### src/rtl/pipe_pkg.sv
// Shared pipeline definitions: bubble instruction, inter-stage payload widths
// and the IF/ID payload layout.
package pipe_pkg;

  localparam logic [31:0] NOP_INSTR = 32'h00000013;  // addi x0, x0, 0

  localparam int unsigned IF_ID_W  = 64;   // pc + instr
  localparam int unsigned ID_EX_W  = 160;  // pc, rs1, rs2, imm, ctrl
  localparam int unsigned EX_MEM_W = 128;  // pc, alu result, store data, ctrl
  localparam int unsigned MEM_WB_W = 96;   // pc, wb data, ctrl

  typedef struct packed {
    logic [31:0] pc;
    logic [31:0] instr;
  } if_id_t;

  // IF/ID bubble: pc of zero with a NOP in the low word.
  localparam if_id_t IF_ID_BUBBLE = '{pc: 32'h0, instr: NOP_INSTR};

endpackage

### src/rtl/pipe_sat_counter.sv
// Saturating up-counter for performance events.
// Ports: clk, rst_n (async active-low), inc (count one event),
//        clr (synchronous clear, wins over inc), value (current count).
module pipe_sat_counter #(
  parameter int unsigned WIDTH = 16
) (
  input  logic             clk,
  input  logic             rst_n,
  input  logic             inc,
  input  logic             clr,
  output logic [WIDTH-1:0] value
);

  logic [WIDTH-1:0] value_q;

  // Count until all-ones, then stick.
  always_ff @(posedge clk or negedge rst_n) begin
    if (!rst_n) begin
      value_q <= '0;
    end else if (clr) begin
      value_q <= '0;
    end else if (inc && (value_q != {WIDTH{1'b1}})) begin
      value_q <= value_q + WIDTH'(1);
    end
  end

  assign value = value_q;

endmodule

### src/rtl/pipe_stage_reg.sv
// Inter-stage pipeline register with valid/ready handshake.
// SKID_EN=1: two-entry skid buffer, in_ready is a flop output.
// SKID_EN=0: single register, in_ready = !main_valid | out_ready.
// Ports: clk, rst_n (async active-low), flush (synchronous squash),
//        in_valid/in_ready/in_data (upstream), out_valid/out_ready/out_data
//        (downstream, out_data is BUBBLE_VAL when not valid),
//        stall_cnt/stall_cnt_clr (saturating count of stalled cycles).
module pipe_stage_reg
  import pipe_pkg::*;
#(
  parameter int unsigned         DATA_W      = IF_ID_W,
  parameter bit                  SKID_EN     = 1'b1,
  parameter logic [DATA_W-1:0]   BUBBLE_VAL  = DATA_W'(IF_ID_BUBBLE),
  parameter int unsigned         STALL_CNT_W = 16
) (
  input  logic                   clk,
  input  logic                   rst_n,
  input  logic                   flush,
  input  logic                   in_valid,
  output logic                   in_ready,
  input  logic [DATA_W-1:0]      in_data,
  output logic                   out_valid,
  input  logic                   out_ready,
  output logic [DATA_W-1:0]      out_data,
  output logic [STALL_CNT_W-1:0] stall_cnt,
  input  logic                   stall_cnt_clr
);

  logic              main_valid_q, main_valid_d;
  logic              skid_valid_q, skid_valid_d;
  logic [DATA_W-1:0] main_data_q,  main_data_d;
  logic [DATA_W-1:0] skid_data_q,  skid_data_d;

  logic up_xfer;
  logic dn_xfer;

  if (SKID_EN) begin : g_skid
    assign in_ready = !skid_valid_q;
  end else begin : g_noskid
    assign in_ready = !main_valid_q | out_ready;
  end

  assign out_valid = main_valid_q;
  assign out_data  = main_valid_q ? main_data_q : BUBBLE_VAL;
  assign up_xfer   = in_valid & in_ready;
  assign dn_xfer   = main_valid_q & out_ready;

  // Next-state: flush wins, then skid (EMPTY/ONE/FULL) or single-register rules.
  always_comb begin
    main_valid_d = main_valid_q;
    skid_valid_d = skid_valid_q;
    main_data_d  = main_data_q;
    skid_data_d  = skid_data_q;

    if (flush) begin
      main_valid_d = 1'b0;
      skid_valid_d = 1'b0;
    end else if (SKID_EN) begin
      if (!main_valid_q) begin
        if (up_xfer) begin
          main_valid_d = 1'b1;
          main_data_d  = in_data;
        end
      end else if (!skid_valid_q) begin
        if (up_xfer && !dn_xfer) begin
          skid_valid_d = 1'b1;
          skid_data_d  = in_data;
        end else if (!up_xfer && dn_xfer) begin
          main_valid_d = 1'b0;
        end else if (up_xfer && dn_xfer) begin
          main_data_d  = in_data;
        end
      end else if (dn_xfer) begin
        // Full: skid entry moves forward so ordering is kept.
        main_data_d  = skid_data_q;
        skid_valid_d = 1'b0;
      end
    end else begin
      if (up_xfer) begin
        main_valid_d = 1'b1;
        main_data_d  = in_data;
      end else if (dn_xfer) begin
        main_valid_d = 1'b0;
      end
    end
  end

  // State and payload registers.
  always_ff @(posedge clk or negedge rst_n) begin
    if (!rst_n) begin
      main_valid_q <= 1'b0;
      skid_valid_q <= 1'b0;
      main_data_q  <= '0;
      skid_data_q  <= '0;
    end else begin
      main_valid_q <= main_valid_d;
      skid_valid_q <= skid_valid_d;
      main_data_q  <= main_data_d;
      skid_data_q  <= skid_data_d;
    end
  end

  pipe_sat_counter #(
    .WIDTH (STALL_CNT_W)
  ) u_stall_cnt (
    .clk   (clk),
    .rst_n (rst_n),
    .inc   (main_valid_q & !out_ready),
    .clr   (stall_cnt_clr),
    .value (stall_cnt)
  );

endmodule

### config.mk
export PLATFORM = asap7
export DESIGN_NAME = pipe_stage_reg
export DESIGN_NICKNAME = d
export VERILOG_FILES = /design/src/rtl/pipe_pkg.sv /design/src/rtl/pipe_sat_counter.sv /design/src/rtl/pipe_stage_reg.sv
export SDC_FILE = /design/constraint.sdc
export NUM_CORES = 1
export LEC_CHECK = 0
export BUFFER_PORTS_ARGS = -buffer_cell BUFx2_ASAP7_75t_R
export CORE_MARGIN = 1
export CORE_UTILIZATION = 57
export CORNER = WC
export CTS_BUF_LIST = BUFx16f_ASAP7_75t_R
export DETAILED_ROUTE_END_ITERATION = 10
export PLACE_DENSITY = 0.82
export SLEW_MARGIN = 20
export SYNTH_ARGS = -nofsm -noshare
export SYNTH_HDL_FRONTEND = slang
export SYNTH_SLANG_ARGS = --single-unit
### constraint.sdc
# times in ps, capacitances in fF
create_clock -name clk -period 570 [get_ports clk]
set_input_delay 28.5 -clock clk [delete_from_list [all_inputs] [get_ports clk]]
set_output_delay 28.5 -clock clk [all_outputs]
set_load 5 [all_outputs]
==> results by group, run 1 <==
Route
  • Count of routing violations after the opening detailed-route iteration: roughly 250
  • Routed wire length: between 2000 and 2500 microns
  • Count of TritonRoute iterations in the first routing pass: 4
  • Remaining antenna violation count: 0
  • Average wire length per cell after detail routing: 1.85 microns
  • Routed M2 length: 746 microns
  • Number of design rule violations left after detail routing: 0
  • DR top layer: M5
  • Total number of vias: roughly 7900
  • M3 WL post-DR: 1050 microns
  • M4 wire len: about 240 microns
  • Routed via count divided by cell count: between 6 and 7

Power and ir drop
  • Share of power burned in combinational logic: 0.213
  • Switching part of the total power: 0.304
  • Power share of the clock group: 0.362
  • Leakage Power: roughly 1400 nW
  • VDD IR max: 2.61 mV
  • Fraction of power consumed by sequential logic: 0.425
  • Areal power density over the cells: 5470 mW/mm^2
  • Switch Pwr: around 230 uW
  • P_int: 526 uW

Synth
  • Synthesis-stage register bit count: 146
  • Share of async-settable or async-resettable flops after synthesis: 1.00
  • Cell taking the most area after synthesis: DFFASRHQNx1
  • Warnings from Yosys: 1
  • Post-Syn Area: between 100 and 150 sq um
  • Synth Instances: 695
  • Top cells by count, synth: DFFASRHQNx1, NOR2x1, NAND2x1
  • Count leader, synth: DFFASRHQNx1
  • Share of Yosys cell area claimed by the top area cell type: 0.510
  • Unique cell type count in the Yosys netlist: 31
  • Largest cells by area after synthesis: DFFASRHQNx1, NOR2x1, AOI21x1, OA211x2, NAND2x1
  • Register area share after synthesis: 0.510
  • Post-Synthesis Mean Instance Area: roughly 0.16 sq um
  • Most common flop cell mapped by yosys: DFFASRHQNx1

GRT
  • Maximum number of pins on one net before global-route repair: 89
  • Total overflow reported by the global router: 0
  • Number of global-route vias before repair: 7184
  • First-pass GRT wire length: 3430 microns
  • GR Util All Layers: 0.105

STA
  • Max-slew headroom at the worst pin: 0.248
  • Period minus WS final: 493 ps
  • Final Max Tran Viols: 0
  • F_max: between 2000 and 2500 MHz
  • Number of hold violations in the final report: 0
  • Final worst clock skew: between 6 and 7 ps
  • Setup repair after global routing missed its margin: no
  • Final TNS setup: 0 ps
  • Post-route clock period utilization: 0.864
  • Tightest hold margin: 6.68 ps
  • Worst Max-Slew Pin Slew: 241 ps
  • Final setup vio count: 0

Floorplanning
  • Floorplan die area: 249 sq um
  • Initial Utilization: 0.586
  • Chip Width: 15.8 microns
  • Area inside the core boundary: 185 sq um
  • Ports: between 150 and 200
  • DIE HEIGHT: 15.8 microns
  • Site row count: 50

Critical path
  • Startpoint type of the worst setup path: flop
  • Crit Path Max Fanout: 12
  • Crit end category: flop
  • Reg-to-reg slack, setup: a little under 80 ps
  • Required time of the critical path: between 600 and 700 ps
  • Critical path class: flop to flop
  • Crit path DAT: 540 ps

Finish
  • Net count of the finished layout: 1115
  • Storage element area: between 50 and 60 sq um
  • Layout cell share with drive strength beyond 1: 0.351
  • Footprint of the multi-input gates: 47.0 sq um
  • Fill cell count: 917
  • Area overhead of the layout relative to synthesis: 27.8%
  • Antenna diodes: 0

CTS
  • CTS tree: done
  • # H-tree levels: 4
  • Buffer count from post-CTS setup fixing: 0
  • Clock Pin Slew Worst Setup and Hold Paths: 17 ps
  • Number of clock sinks seen by CTS: 146
  • Gates resized, CTS repair: 0
  • Number of buffers on the longest clock path: 2
  • Clock latency on the worst-skew pair: 81 ps
  • Number of buffers created by CTS: 17
  • Clock root buffer master: BUFx16f

Placement
  • Number of input and output port buffers inserted: 151
  • Final RePlAce weighted congestion: 0.590
  • Detailed-placement wirelength estimate: 1420 microns

Hold path
  • Classification of the worst-slack hold path: input pin to flop

Status
  • Result of the run: complete, no violations

Flow run
  • Max-cap viol count: 0
[worst max-delay path, stage by stage, from the launching register on]
cell,delay (ps)
DFFASRHQNx1,112
OR4x2,93
OR4x1,124
BUFx2,72
AOI21x1,21
OA21x2,37
[area by class of cell]
class                      instances  share of cell area
sequential                       146               0.399
multi-input combinational        465               0.339
timing repair buffer             246               0.140
tie                              146              0.0461
clock buffer                      17              0.0394
tap                              100              0.0210
clock inverter                    14             0.00810
inverter                          23             0.00726
[registers in the layout, summed over array words and instances (netlist names)]
signal and flops:
main_data_q 64, out_valid 1, skid_data_q 64, skid_valid_q 1, u_stall_cnt.value 16
[through the flow]
step	power [mW]	std cells	setup slack (ps)	util	area, sq um
floorplan	0.440	840	123	-	115
global placement	0.475	1050	88.5	0.677	125
detailed placement	0.477	1050	84.7	0.677	125
CTS	0.758	1150	80.7	0.740	137
global route	0.780	1157	68.6	0.748	139
finish	0.758	1157	77.3	0.748	139
[power groups by stage]
stage / Clock [mW] / Sequential, mW / Combinational (mW)
floorplan: 0 / 0.320 / 0.120
global placement: 0 / 0.324 / 0.151
detailed placement: 0 / 0.325 / 0.153
CTS: 0.277 / 0.322 / 0.160
global route: 0.285 / 0.325 / 0.170
finish: 0.274 / 0.322 / 0.162
[worst paths after layout]
check / from / endpoint / depth (start not counted)
max: u_stall_cnt.value[13] / u_stall_cnt.value[0] / 5
min: in_data[20] / skid_data_q[20] / 3
max reg2reg: u_stall_cnt.value[13] / u_stall_cnt.value[0] / 5
min reg2reg: main_data_q[1] / main_data_q[1] / 1
max in group asynchronous: rst_n / main_data_q[9] / 6
min in group asynchronous: rst_n / u_stall_cnt.value[2] / 5
[logic make-up after synthesis]
kind of cell	count (synthesis)	share of synthesized area
other	1	0.000403
AO/OA/AOI/OAI	224	0.232
buffers and inverters	83	0.0561
flip-flops	146	0.510
AND/OR/NAND/NOR	241	0.201
[per-layer routing]
| layer | GRT usage | vias to the layer above |
|---|---|---|
| M7 | 0 | - |
| M6 | 0 | 0 |
| M5 | 0.0364 | 0 |
| M4 | 0.0321 | 105 |
| M3 | 0.205 | 540 |
| M2 | 0.245 | 4286 |
| M1 | - | 2925 |
[layout by cell type, fill, tap and decap left out, types with 3 or more instances in the layout]
| cell | synthesis | final |
|---|---|---|
| BUFx2 | 52 | 234 |
| DFFASRHQNx1 | 146 | 146 |
| TIEHIx1 | 1 | 146 |
| NOR2x1 | 131 | 131 |
| NAND2x1 | 71 | 71 |
| AOI21x1 | 70 | 70 |
| OA211x2 | 70 | 70 |
| AO21x1 | 68 | 68 |
| INVx1 | 23 | 23 |
| BUFx16f | 0 | 17 |
| OR2x2 | 7 | 7 |
| OR4x1 | 7 | 7 |
| OR3x1 | 7 | 7 |
| AO31x2 | 6 | 6 |
| INVx4 | 0 | 5 |
| INVx3 | 0 | 4 |
| BUFx5 | 0 | 4 |
| AOI211x1 | 3 | 3 |
| NOR3x1 | 3 | 3 |
| AND5x1 | 3 | 3 |
| OA21x2 | 3 | 3 |
| AND4x1 | 3 | 3 |
| INVx2 | 0 | 3 |
[what timing repair did]
| action | 4_1_cts | 5_1_grt |
|---|---|---|
| setup endpoints to repair | 0 | 0 |
| hold buffers | 69 | 3 |
| endpoints found under the hold margin | 156 | 24 |
No activity file was read; power rests on OpenSTA's default activity.
==> inputs of run 2 (changes only) <==
ABC_AREA = 1   (was not set)
BUFFER_PORTS_ARGS = -buffer_cell BUFx4_ASAP7_75t_R   (was -buffer_cell BUFx2_ASAP7_75t_R)
CORE_UTILIZATION = 55   (was 57)
PLACE_DENSITY = 0.79   (was 0.82)
==> results by group, run 2 <==
Status
  • Result of the run: complete, no violations

Critical path
  • Crit end category: output port
  • Max stage delay on crit path: 134 ps (+10 ps)
  • Count of cells along the worst register-to-register path: 8 (+3)
  • Worst R2R Start: u_stall_cnt.value[0]
  • Buffer and inverter count on the worst path: 2 (+1)
  • Critical path class: flop to output port
  • Startpoint type of the worst setup path: flop
  • Reg2Reg Capture Point: u_stall_cnt.value[15]
  • Cell class contributing the biggest share of worst-path delay: buffers and inverters
  • Cell chain of the critical path: BUFx5 -> NOR2x1 -> BUFx4
  • Critical path's slowest cell: BUFx5
  • Crit path launch: out_valid
  • Crit Path Max Fanout: 62 (+50)
  • Crit path DAT: 467 ps (-73 ps)
  • Reg-to-reg slack, setup: 81 ps (+4 ps)
  • Required time of the critical path: 542 ps (-76 ps)

Synth
  • Synthesis-stage register bit count: 146 (unchanged)
  • Register area share after synthesis: 0.477 (-0.0333)
  • Share of async-settable or async-resettable flops after synthesis: 1.00 (unchanged)
  • Unique cell type count in the Yosys netlist: 27 (-13%)
  • Cell taking the most area after synthesis: DFFASRHQNx1
  • Post-Syn Area: 116 sq um (+7.0%)
  • Area share of fa/ha/maj cells after synthesis: 0 (unchanged)
  • Share of Yosys cell area claimed by the top area cell type: 0.477 (-0.0333)
  • Xor and xnor fraction of the mapped netlist area: 0.00691 (+0.00691)
  • Largest family of logic cells by synthesized area: simple AND/OR/NAND/NOR gates
  • Post-Synthesis Mean Instance Area: 0.146 sq um (-6.4%)
  • Top cells by count, synth: NOR2x1, DFFASRHQNx1, AO21x1
  • Count leader, synth: NOR2x1
  • Most common flop cell mapped by yosys: DFFASRHQNx1
  • Post-synthesis share of cell area spent on and, or, nand and nor gates: 0.255 (+0.0543)
  • Warnings from Yosys: 1 (unchanged)
  • Compound-cell area share of the yosys netlist: 0.187 (-0.0456)
  • Synth Instances: 794 (+14%)
  • Largest cells by area after synthesis: DFFASRHQNx1, NOR2x1, AO21x1, AO21x2, BUFx12f

Route
  • Average wire length per cell after detail routing: 1.68 microns (-9.3%)
  • Routed wire length: 2120 microns (-0.84%)
  • Count of TritonRoute iterations in the first routing pass: 4 (unchanged)
  • M3 WL post-DR: 1050 microns (-0.29%)
  • Number of design rule violations left after detail routing: 0 (unchanged)
  • Remaining antenna violation count: 0 (unchanged)
  • Count of routing violations after the opening detailed-route iteration: 207 (-18%)
  • M4 wire len: 223 microns (-5.5%)
  • Routed via count divided by cell count: 6.31 (-7.0%)
  • Routed M2 length: 767 microns (+2.8%)
  • Total number of vias: 7984 (+1.6%)

STA
  • Worst Slack Setup Final: 74.1 ps (-3.16 ps)
  • F_max: 2020 MHz (-0.64%)
  • Final TNS setup: 0 ps (unchanged)
  • Max-slew headroom at the worst pin: 0.276 (+0.0283)
  • Period minus WS final: 496 ps (+3.16 ps)
  • Worst Max-Slew Pin Slew: 232 ps (-9.07 ps)
  • Final Max Tran Viols: 0 (unchanged)
  • Post-route clock period utilization: 0.870 (+0.00555)
  • Setup repair after global routing missed its margin: no
  • Final worst clock skew: 7.19 ps (+0.329 ps)
  • Number of hold violations in the final report: 0 (unchanged)
  • Final setup vio count: 0 (unchanged)

Floorplanning
  • Initial Utilization: 0.560 (-0.0255)
  • Ports: 152 (unchanged)
  • Floorplan die area: 273 sq um (+9.5%)
  • Site row count: 53 (+6.0%)
  • DIE HEIGHT: 16.5 microns (+4.6%)
  • Chip Width: 16.5 microns (+4.6%)
  • Area inside the core boundary: 207 sq um (+12%)

CTS
  • Number of clock sinks seen by CTS: 146 (unchanged)
  • Gates resized, CTS repair: 0 (unchanged)
  • Clock latency on the worst-skew pair: 82 ps (about the same)
  • Clock Pin Slew Worst Setup and Hold Paths: 18 ps (about the same)
  • Number of buffers on the longest clock path: 2 (unchanged)
  • CTS tree: done
  • Number of buffers created by CTS: 17 (unchanged)
  • Clock root buffer master: BUFx16f
  • # H-tree levels: 4 (unchanged)

Power and ir drop
  • Power share of the clock group: 0.362 (about the same)
  • Switching part of the total power: 0.307 (+0.00331)
  • VDD IR max: 2.45 mV (-6.0%)
  • Fraction of power consumed by sequential logic: 0.398 (-0.027)
  • Switch Pwr: 240 uW (+4.1%)
  • Share of power burned in combinational logic: 0.239 (+0.026)
  • Leakage Power: 1640 nW (+20%)
  • Areal power density over the cells: 5260 mW/mm^2 (-3.9%)
  • P_int: 539 uW (+2.5%)

Finish
  • Leading cell type in the layout, fill and taps excluded: NOR2x1
  • Commonest cells after routing, fill and taps aside: NOR2x1, BUFx4, DFFASRHQNx1, TIEHIx1, AO21x1
  • Area overhead of the layout relative to synthesis: 28.0%
  • Core utilization of the finished layout: 0.717 (-0.0311)
  • Antenna diodes: 0 (unchanged)
  • Fill cell count: 1071 (+17%)
  • Net count of the finished layout: 1216 (+9.1%)
  • Layout cell share with drive strength beyond 1: 0.306 (-0.0447)

Placement
  • Detailed-placement wirelength estimate: 1450 microns (+1.9%)
  • Number of input and output port buffers inserted: 151 (unchanged)
  • Post-Place Worst Slack: 89.6 ps (+4.98 ps)
  • Final RePlAce weighted congestion: 0.542 (-8.1%)

GRT
  • First-pass GRT wire length: 3470 microns (+1.2%)
  • GR Util All Layers: 0.0978 (-0.00719)
  • Total overflow reported by the global router: 0 (unchanged)
  • Maximum number of pins on one net before global-route repair: 93 (+4.5%)
  • Number of global-route vias before repair: 7504 (+4.5%)

Hold path
  • Classification of the worst-slack hold path: input pin to asynchronous set/reset pin

Flow run
  • Max-cap viol count: 0 (unchanged)
run 2: logic make-up after synthesis:
kind of cell              after synthesis
xor gates and xnor gates                5
other                                   1
and+or+nand+nor                       333
buffers and inverters                  81
AOI/OAI and AO/OA                     228
DFF                                   146
run 2: worst max path at each step:
stage / endpoint / depth (start not counted) / slack [ps]
after detailed placement: u_stall_cnt.value[8] / 8 / 90
after global routing: out_data[39] / 3 / 52
after CTS: out_data[55] / 3 / 69
after global placement: u_stall_cnt.value[12] / 8 / 97
after floorplan: main_data_q[0] / 7 / 148
final: out_data[59] / 3 / 74
run 2: final cells by class:
class / instances / area (sq um) / share of cell area
clock buffer: 17 / 5.45 / 0.0367
clock inverter: 15 / 1.59 / 0.0107
inverter: 28 / 1.39 / 0.00933
multi-input combinational: 566 / 52.1 / 0.351
sequential: 146 / 55.3 / 0.373
tap: 106 / 3.09 / 0.0208
tie: 146 / 6.39 / 0.0430
timing repair buffer: 241 / 23.2 / 0.156
run 2: worst register-to-register path, stage by stage, from the launching register on:
cell	delay (ps)
DFFASRHQNx1	116
NOR2x2	35
NAND2x1	34
NOR2x2	34
NAND2x1	25
AOI21x1	79
BUFx3	85
NAND2x1	29
OAI21x1	15
run 2: power groups by stage:
stage	Combinational (mW)	Clock, mW	Sequential (mW)
2_1_floorplan	0.143	0	0.310
3_3_place_gp	0.177	0	0.313
3_5_place_dp	0.178	0	0.314
4_1_cts	0.186	0.285	0.311
5_1_grt	0.196	0.294	0.314
6_report	0.187	0.283	0.311
run 2: stage by stage:
step	hold WS [ps]	instances	power, mW	cell area [sq um]
2_1_floorplan	0.252	939	0.452	122
3_3_place_gp	56.1	1161	0.490	136
3_5_place_dp	56.9	1161	0.492	136
4_1_cts	4.00	1261	0.782	148
5_1_grt	1.21	1265	0.804	149
6_report	3.55	1265	0.781	149
run 2: layer usage:
layer  GRT usage  part of all wire  vias up
M7             0                 0        -
M6             0                 0        0
M5        0.0280             0.040        0
M4        0.0352              0.11      102
M3         0.194              0.49      486
M2         0.224              0.36     4288
M1             -                 -     3108
run 2: timing repair:
item / CTS / global route
setup buffers: 0 / 0
endpoints found under the hold margin: 159 / 6
hold buffers: 68 / 2
==> inputs of run 3 (changes only) <==
clock period = 546 ps   (was 570 ps; I/O delays follow)
==> results by group, run 3 (same netlist as run 2, synthesis figures left out) <==
Status
  • Result of the run: complete, no violations

STA
  • Tightest hold margin: 10.6 ps (+7.01 ps)
  • Post-route clock period utilization: 0.918
  • Final setup vio count: 0 (unchanged)
  • Max-slew headroom at the worst pin: 0.280 (+0.00426)
  • Worst Max-Slew Pin Slew: 230 ps (-1.36 ps)
  • Setup repair after global routing missed its margin: no
  • Final worst clock skew: 9.16 ps (+1.98 ps)
  • Number of hold violations in the final report: 0 (unchanged)
  • Final TNS setup: 0 ps (unchanged)
  • Period minus WS final: about 500 ps
  • F_max: 2000 MHz
  • Final Max Tran Viols: 0 (unchanged)

Floorplanning
  • DIE HEIGHT: 16.5 microns (unchanged)
  • Site row count: 53 (unchanged)
  • Floorplan die area: 273 sq um (unchanged)
  • Initial Utilization: 0.560 (unchanged)
  • Chip Width: 16.5 microns (unchanged)
  • Area inside the core boundary: 207 sq um (unchanged)
  • Ports: 152 (unchanged)

Critical path
  • Reg-to-reg slack, setup: 77 ps (-4 ps)
  • Crit path DAT: 474 ps (+6 ps)
  • Critical path class: flop to output port
  • Count of cells along the worst register-to-register path: 6 (-2)
  • Crit Path Max Fanout: 62 (unchanged)
  • Worst R2R Start: out_valid
  • Reg2Reg Capture Point: skid_data_q[30]
  • Crit end category: output port
  • Max stage delay on crit path: 136 ps (about the same)
  • Startpoint type of the worst setup path: flop
  • Required time of the critical path: 519 ps (-23 ps)
  • Critical path's slowest cell: BUFx5
  • Cell chain of the critical path: BUFx5 -> NOR2x1 -> BUFx4

Finish
  • Fill cell count: 1099 (+2.6%)
  • Layout cell share with drive strength beyond 1: 0.307 (+0.00120)
  • Commonest cells after routing, fill and taps aside: NOR2x1, BUFx4, DFFASRHQNx1, TIEHIx1, AO21x1
  • Area overhead of the layout relative to synthesis: 27.8%
  • Net count of the finished layout: 1220 (+0.33%)
  • Finished Cell Area: 148 sq um (-0.20%)
  • Antenna diodes: 0 (unchanged)
  • Leading cell type in the layout, fill and taps excluded: NOR2x1

CTS
  • Buffer count from post-CTS setup fixing: 0 (unchanged)
  • Clock Pin Slew Worst Setup and Hold Paths: 16 ps (-2 ps)
  • # H-tree levels: 4 (unchanged)
  • Clock latency on the worst-skew pair: 83 ps (about the same)
  • Number of clock sinks seen by CTS: 146 (unchanged)
  • Gates resized, CTS repair: 0 (unchanged)
  • Number of buffers created by CTS: 17 (unchanged)
  • Clock root buffer master: BUFx16f
  • Number of buffers on the longest clock path: 2 (unchanged)
  • CTS tree: done

Power and ir drop
  • Switching part of the total power: 0.302 (-0.00573)
  • Overall Power: 801 uW (+2.6%)
  • P_int: 558 uW (+3.5%)
  • Areal power density over the cells: 5400 mW/mm^2 (+2.8%)
  • Fraction of power consumed by sequential logic: 0.407 (+0.009)
  • Leakage Power: 1640 nW (about the same)
  • Power share of the clock group: 0.349 (-0.013)
  • VDD IR max: 2.46 mV (+0.20%)
  • Switch Pwr: 242 uW (+0.71%)
  • Share of power burned in combinational logic: 0.244 (+0.005)

GRT
  • Maximum number of pins on one net before global-route repair: 86 (-7.5%)
  • First-pass GRT wire length: 3570 microns (+2.8%)
  • Total overflow reported by the global router: 0 (unchanged)
  • Number of global-route vias before repair: 7444 (-0.80%)
  • GR Util All Layers: 0.101 (+0.00336)

Hold path
  • Hold-critical path depth: 3
  • Classification of the worst-slack hold path: input pin to flop
  • Worst Min Path Start: stall_cnt_clr
  • Terminating pin of the worst hold path: u_stall_cnt.value[5]

Route
  • Routed wire length: 2200 microns (+3.8%)
  • Total number of vias: 7960 (-0.30%)
  • M4 wire len: 217 microns (-2.7%)
  • M3 WL post-DR: 1100 microns (+5.5%)
  • Average wire length per cell after detail routing: 1.74 microns (+3.6%)
  • Count of routing violations after the opening detailed-route iteration: 199 (-3.9%)
  • Routed via count divided by cell count: 6.28 (-0.46%)
  • Number of design rule violations left after detail routing: 0 (unchanged)
  • Count of TritonRoute iterations in the first routing pass: 3 (-1)
  • Routed M2 length: 796 microns (+3.8%)
  • Remaining antenna violation count: 0 (unchanged)

Placement
  • Placed cell area: 136 sq um (+0.17%)
  • Detailed-placement wirelength estimate: 1480 microns (+2.6%)
  • Final RePlAce weighted congestion: 0.540 (-0.37%)
  • Number of input and output port buffers inserted: 151 (unchanged)

Flow run
  • Max-cap viol count: 0 (unchanged)
run 3: cell types whose count changed in the layout (fill, tap and decap cells not counted):
| cell | before | now |
|---|---|---|
| BUFx2 | 74 | 78 |
| BUFx3 | 4 | 3 |
| BUFx5 | 7 | 6 |
| BUFx6f | 4 | 6 |
| CKINVDCx6p67 | 1 | 0 |
| INVx2 | 2 | 7 |
| INVx3 | 4 | 3 |
| INVx4 | 3 | 2 |
| INVx5 | 2 | 1 |
| INVx6 | 4 | 1 |
run 3: timing repair:
item,4_1_cts,5_1_grt
endpoints found under the setup margin,0,0
hold buffers,69,3
hold endpoints to repair,155,43
run 3: worst max-delay path by stage:
stage	startpoint	end	depth (start not counted)	slack [ps]
finish	out_valid	out_data[13]	3	45
detailed placement	out_valid	skid_data_q[14]	6	89
global route	out_valid	out_data[13]	3	21
floorplan	skid_valid_q	main_data_q[0]	7	124
global placement	out_valid	skid_data_q[15]	6	94
CTS	out_valid	out_data[13]	3	34
run 3: metal layers:
layer	vias up	GRT usage	share of wire
M1	3114	-	-
M2	4282	0.232	0.36
M3	463	0.203	0.50
M4	101	0.0311	0.099
M5	0	0.0316	0.038
M6	0	0	0
M7	-	0	0
run 3: layout make-up:
type,count,area [sq um],area share
flip-flops and latches,146,55.3,0.373
multi-input cells,566,52.1,0.351
repair buffers,245,23.6,0.159
tie cells,146,6.39,0.0431
clock buffers,17,5.45,0.0368
well taps,106,3.09,0.0209
inverters,28,1.39,0.00934
clock inverters,13,0.919,0.00620
run 3: per-stage QoR:
stage	util	cells	setup WS, ps
6_report	0.716	1267	45.0
5_1_grt	0.716	1267	21.3
4_1_cts	0.711	1262	34.5
3_5_place_dp	0.656	1163	88.9
3_3_place_gp	0.656	1163	94.3
2_1_floorplan	-	939	124
run 3: worst max-delay path: cells and delay by family, from the launching register on:
family	cells	cell delay [ps]
flops	1	119
buf+inv	2	200
simple gates	1	63
run 3: power by group through the flow:
| stage | clock network, mW | registers [mW] | logic [mW] |
|---|---|---|---|
| finish | 0.279 | 0.326 | 0.196 |
| global route | 0.291 | 0.329 | 0.205 |
| CTS | 0.282 | 0.326 | 0.194 |
| detailed placement | 0 | 0.328 | 0.186 |
| global placement | 0 | 0.328 | 0.184 |
| floorplan | 0 | 0.323 | 0.149 |
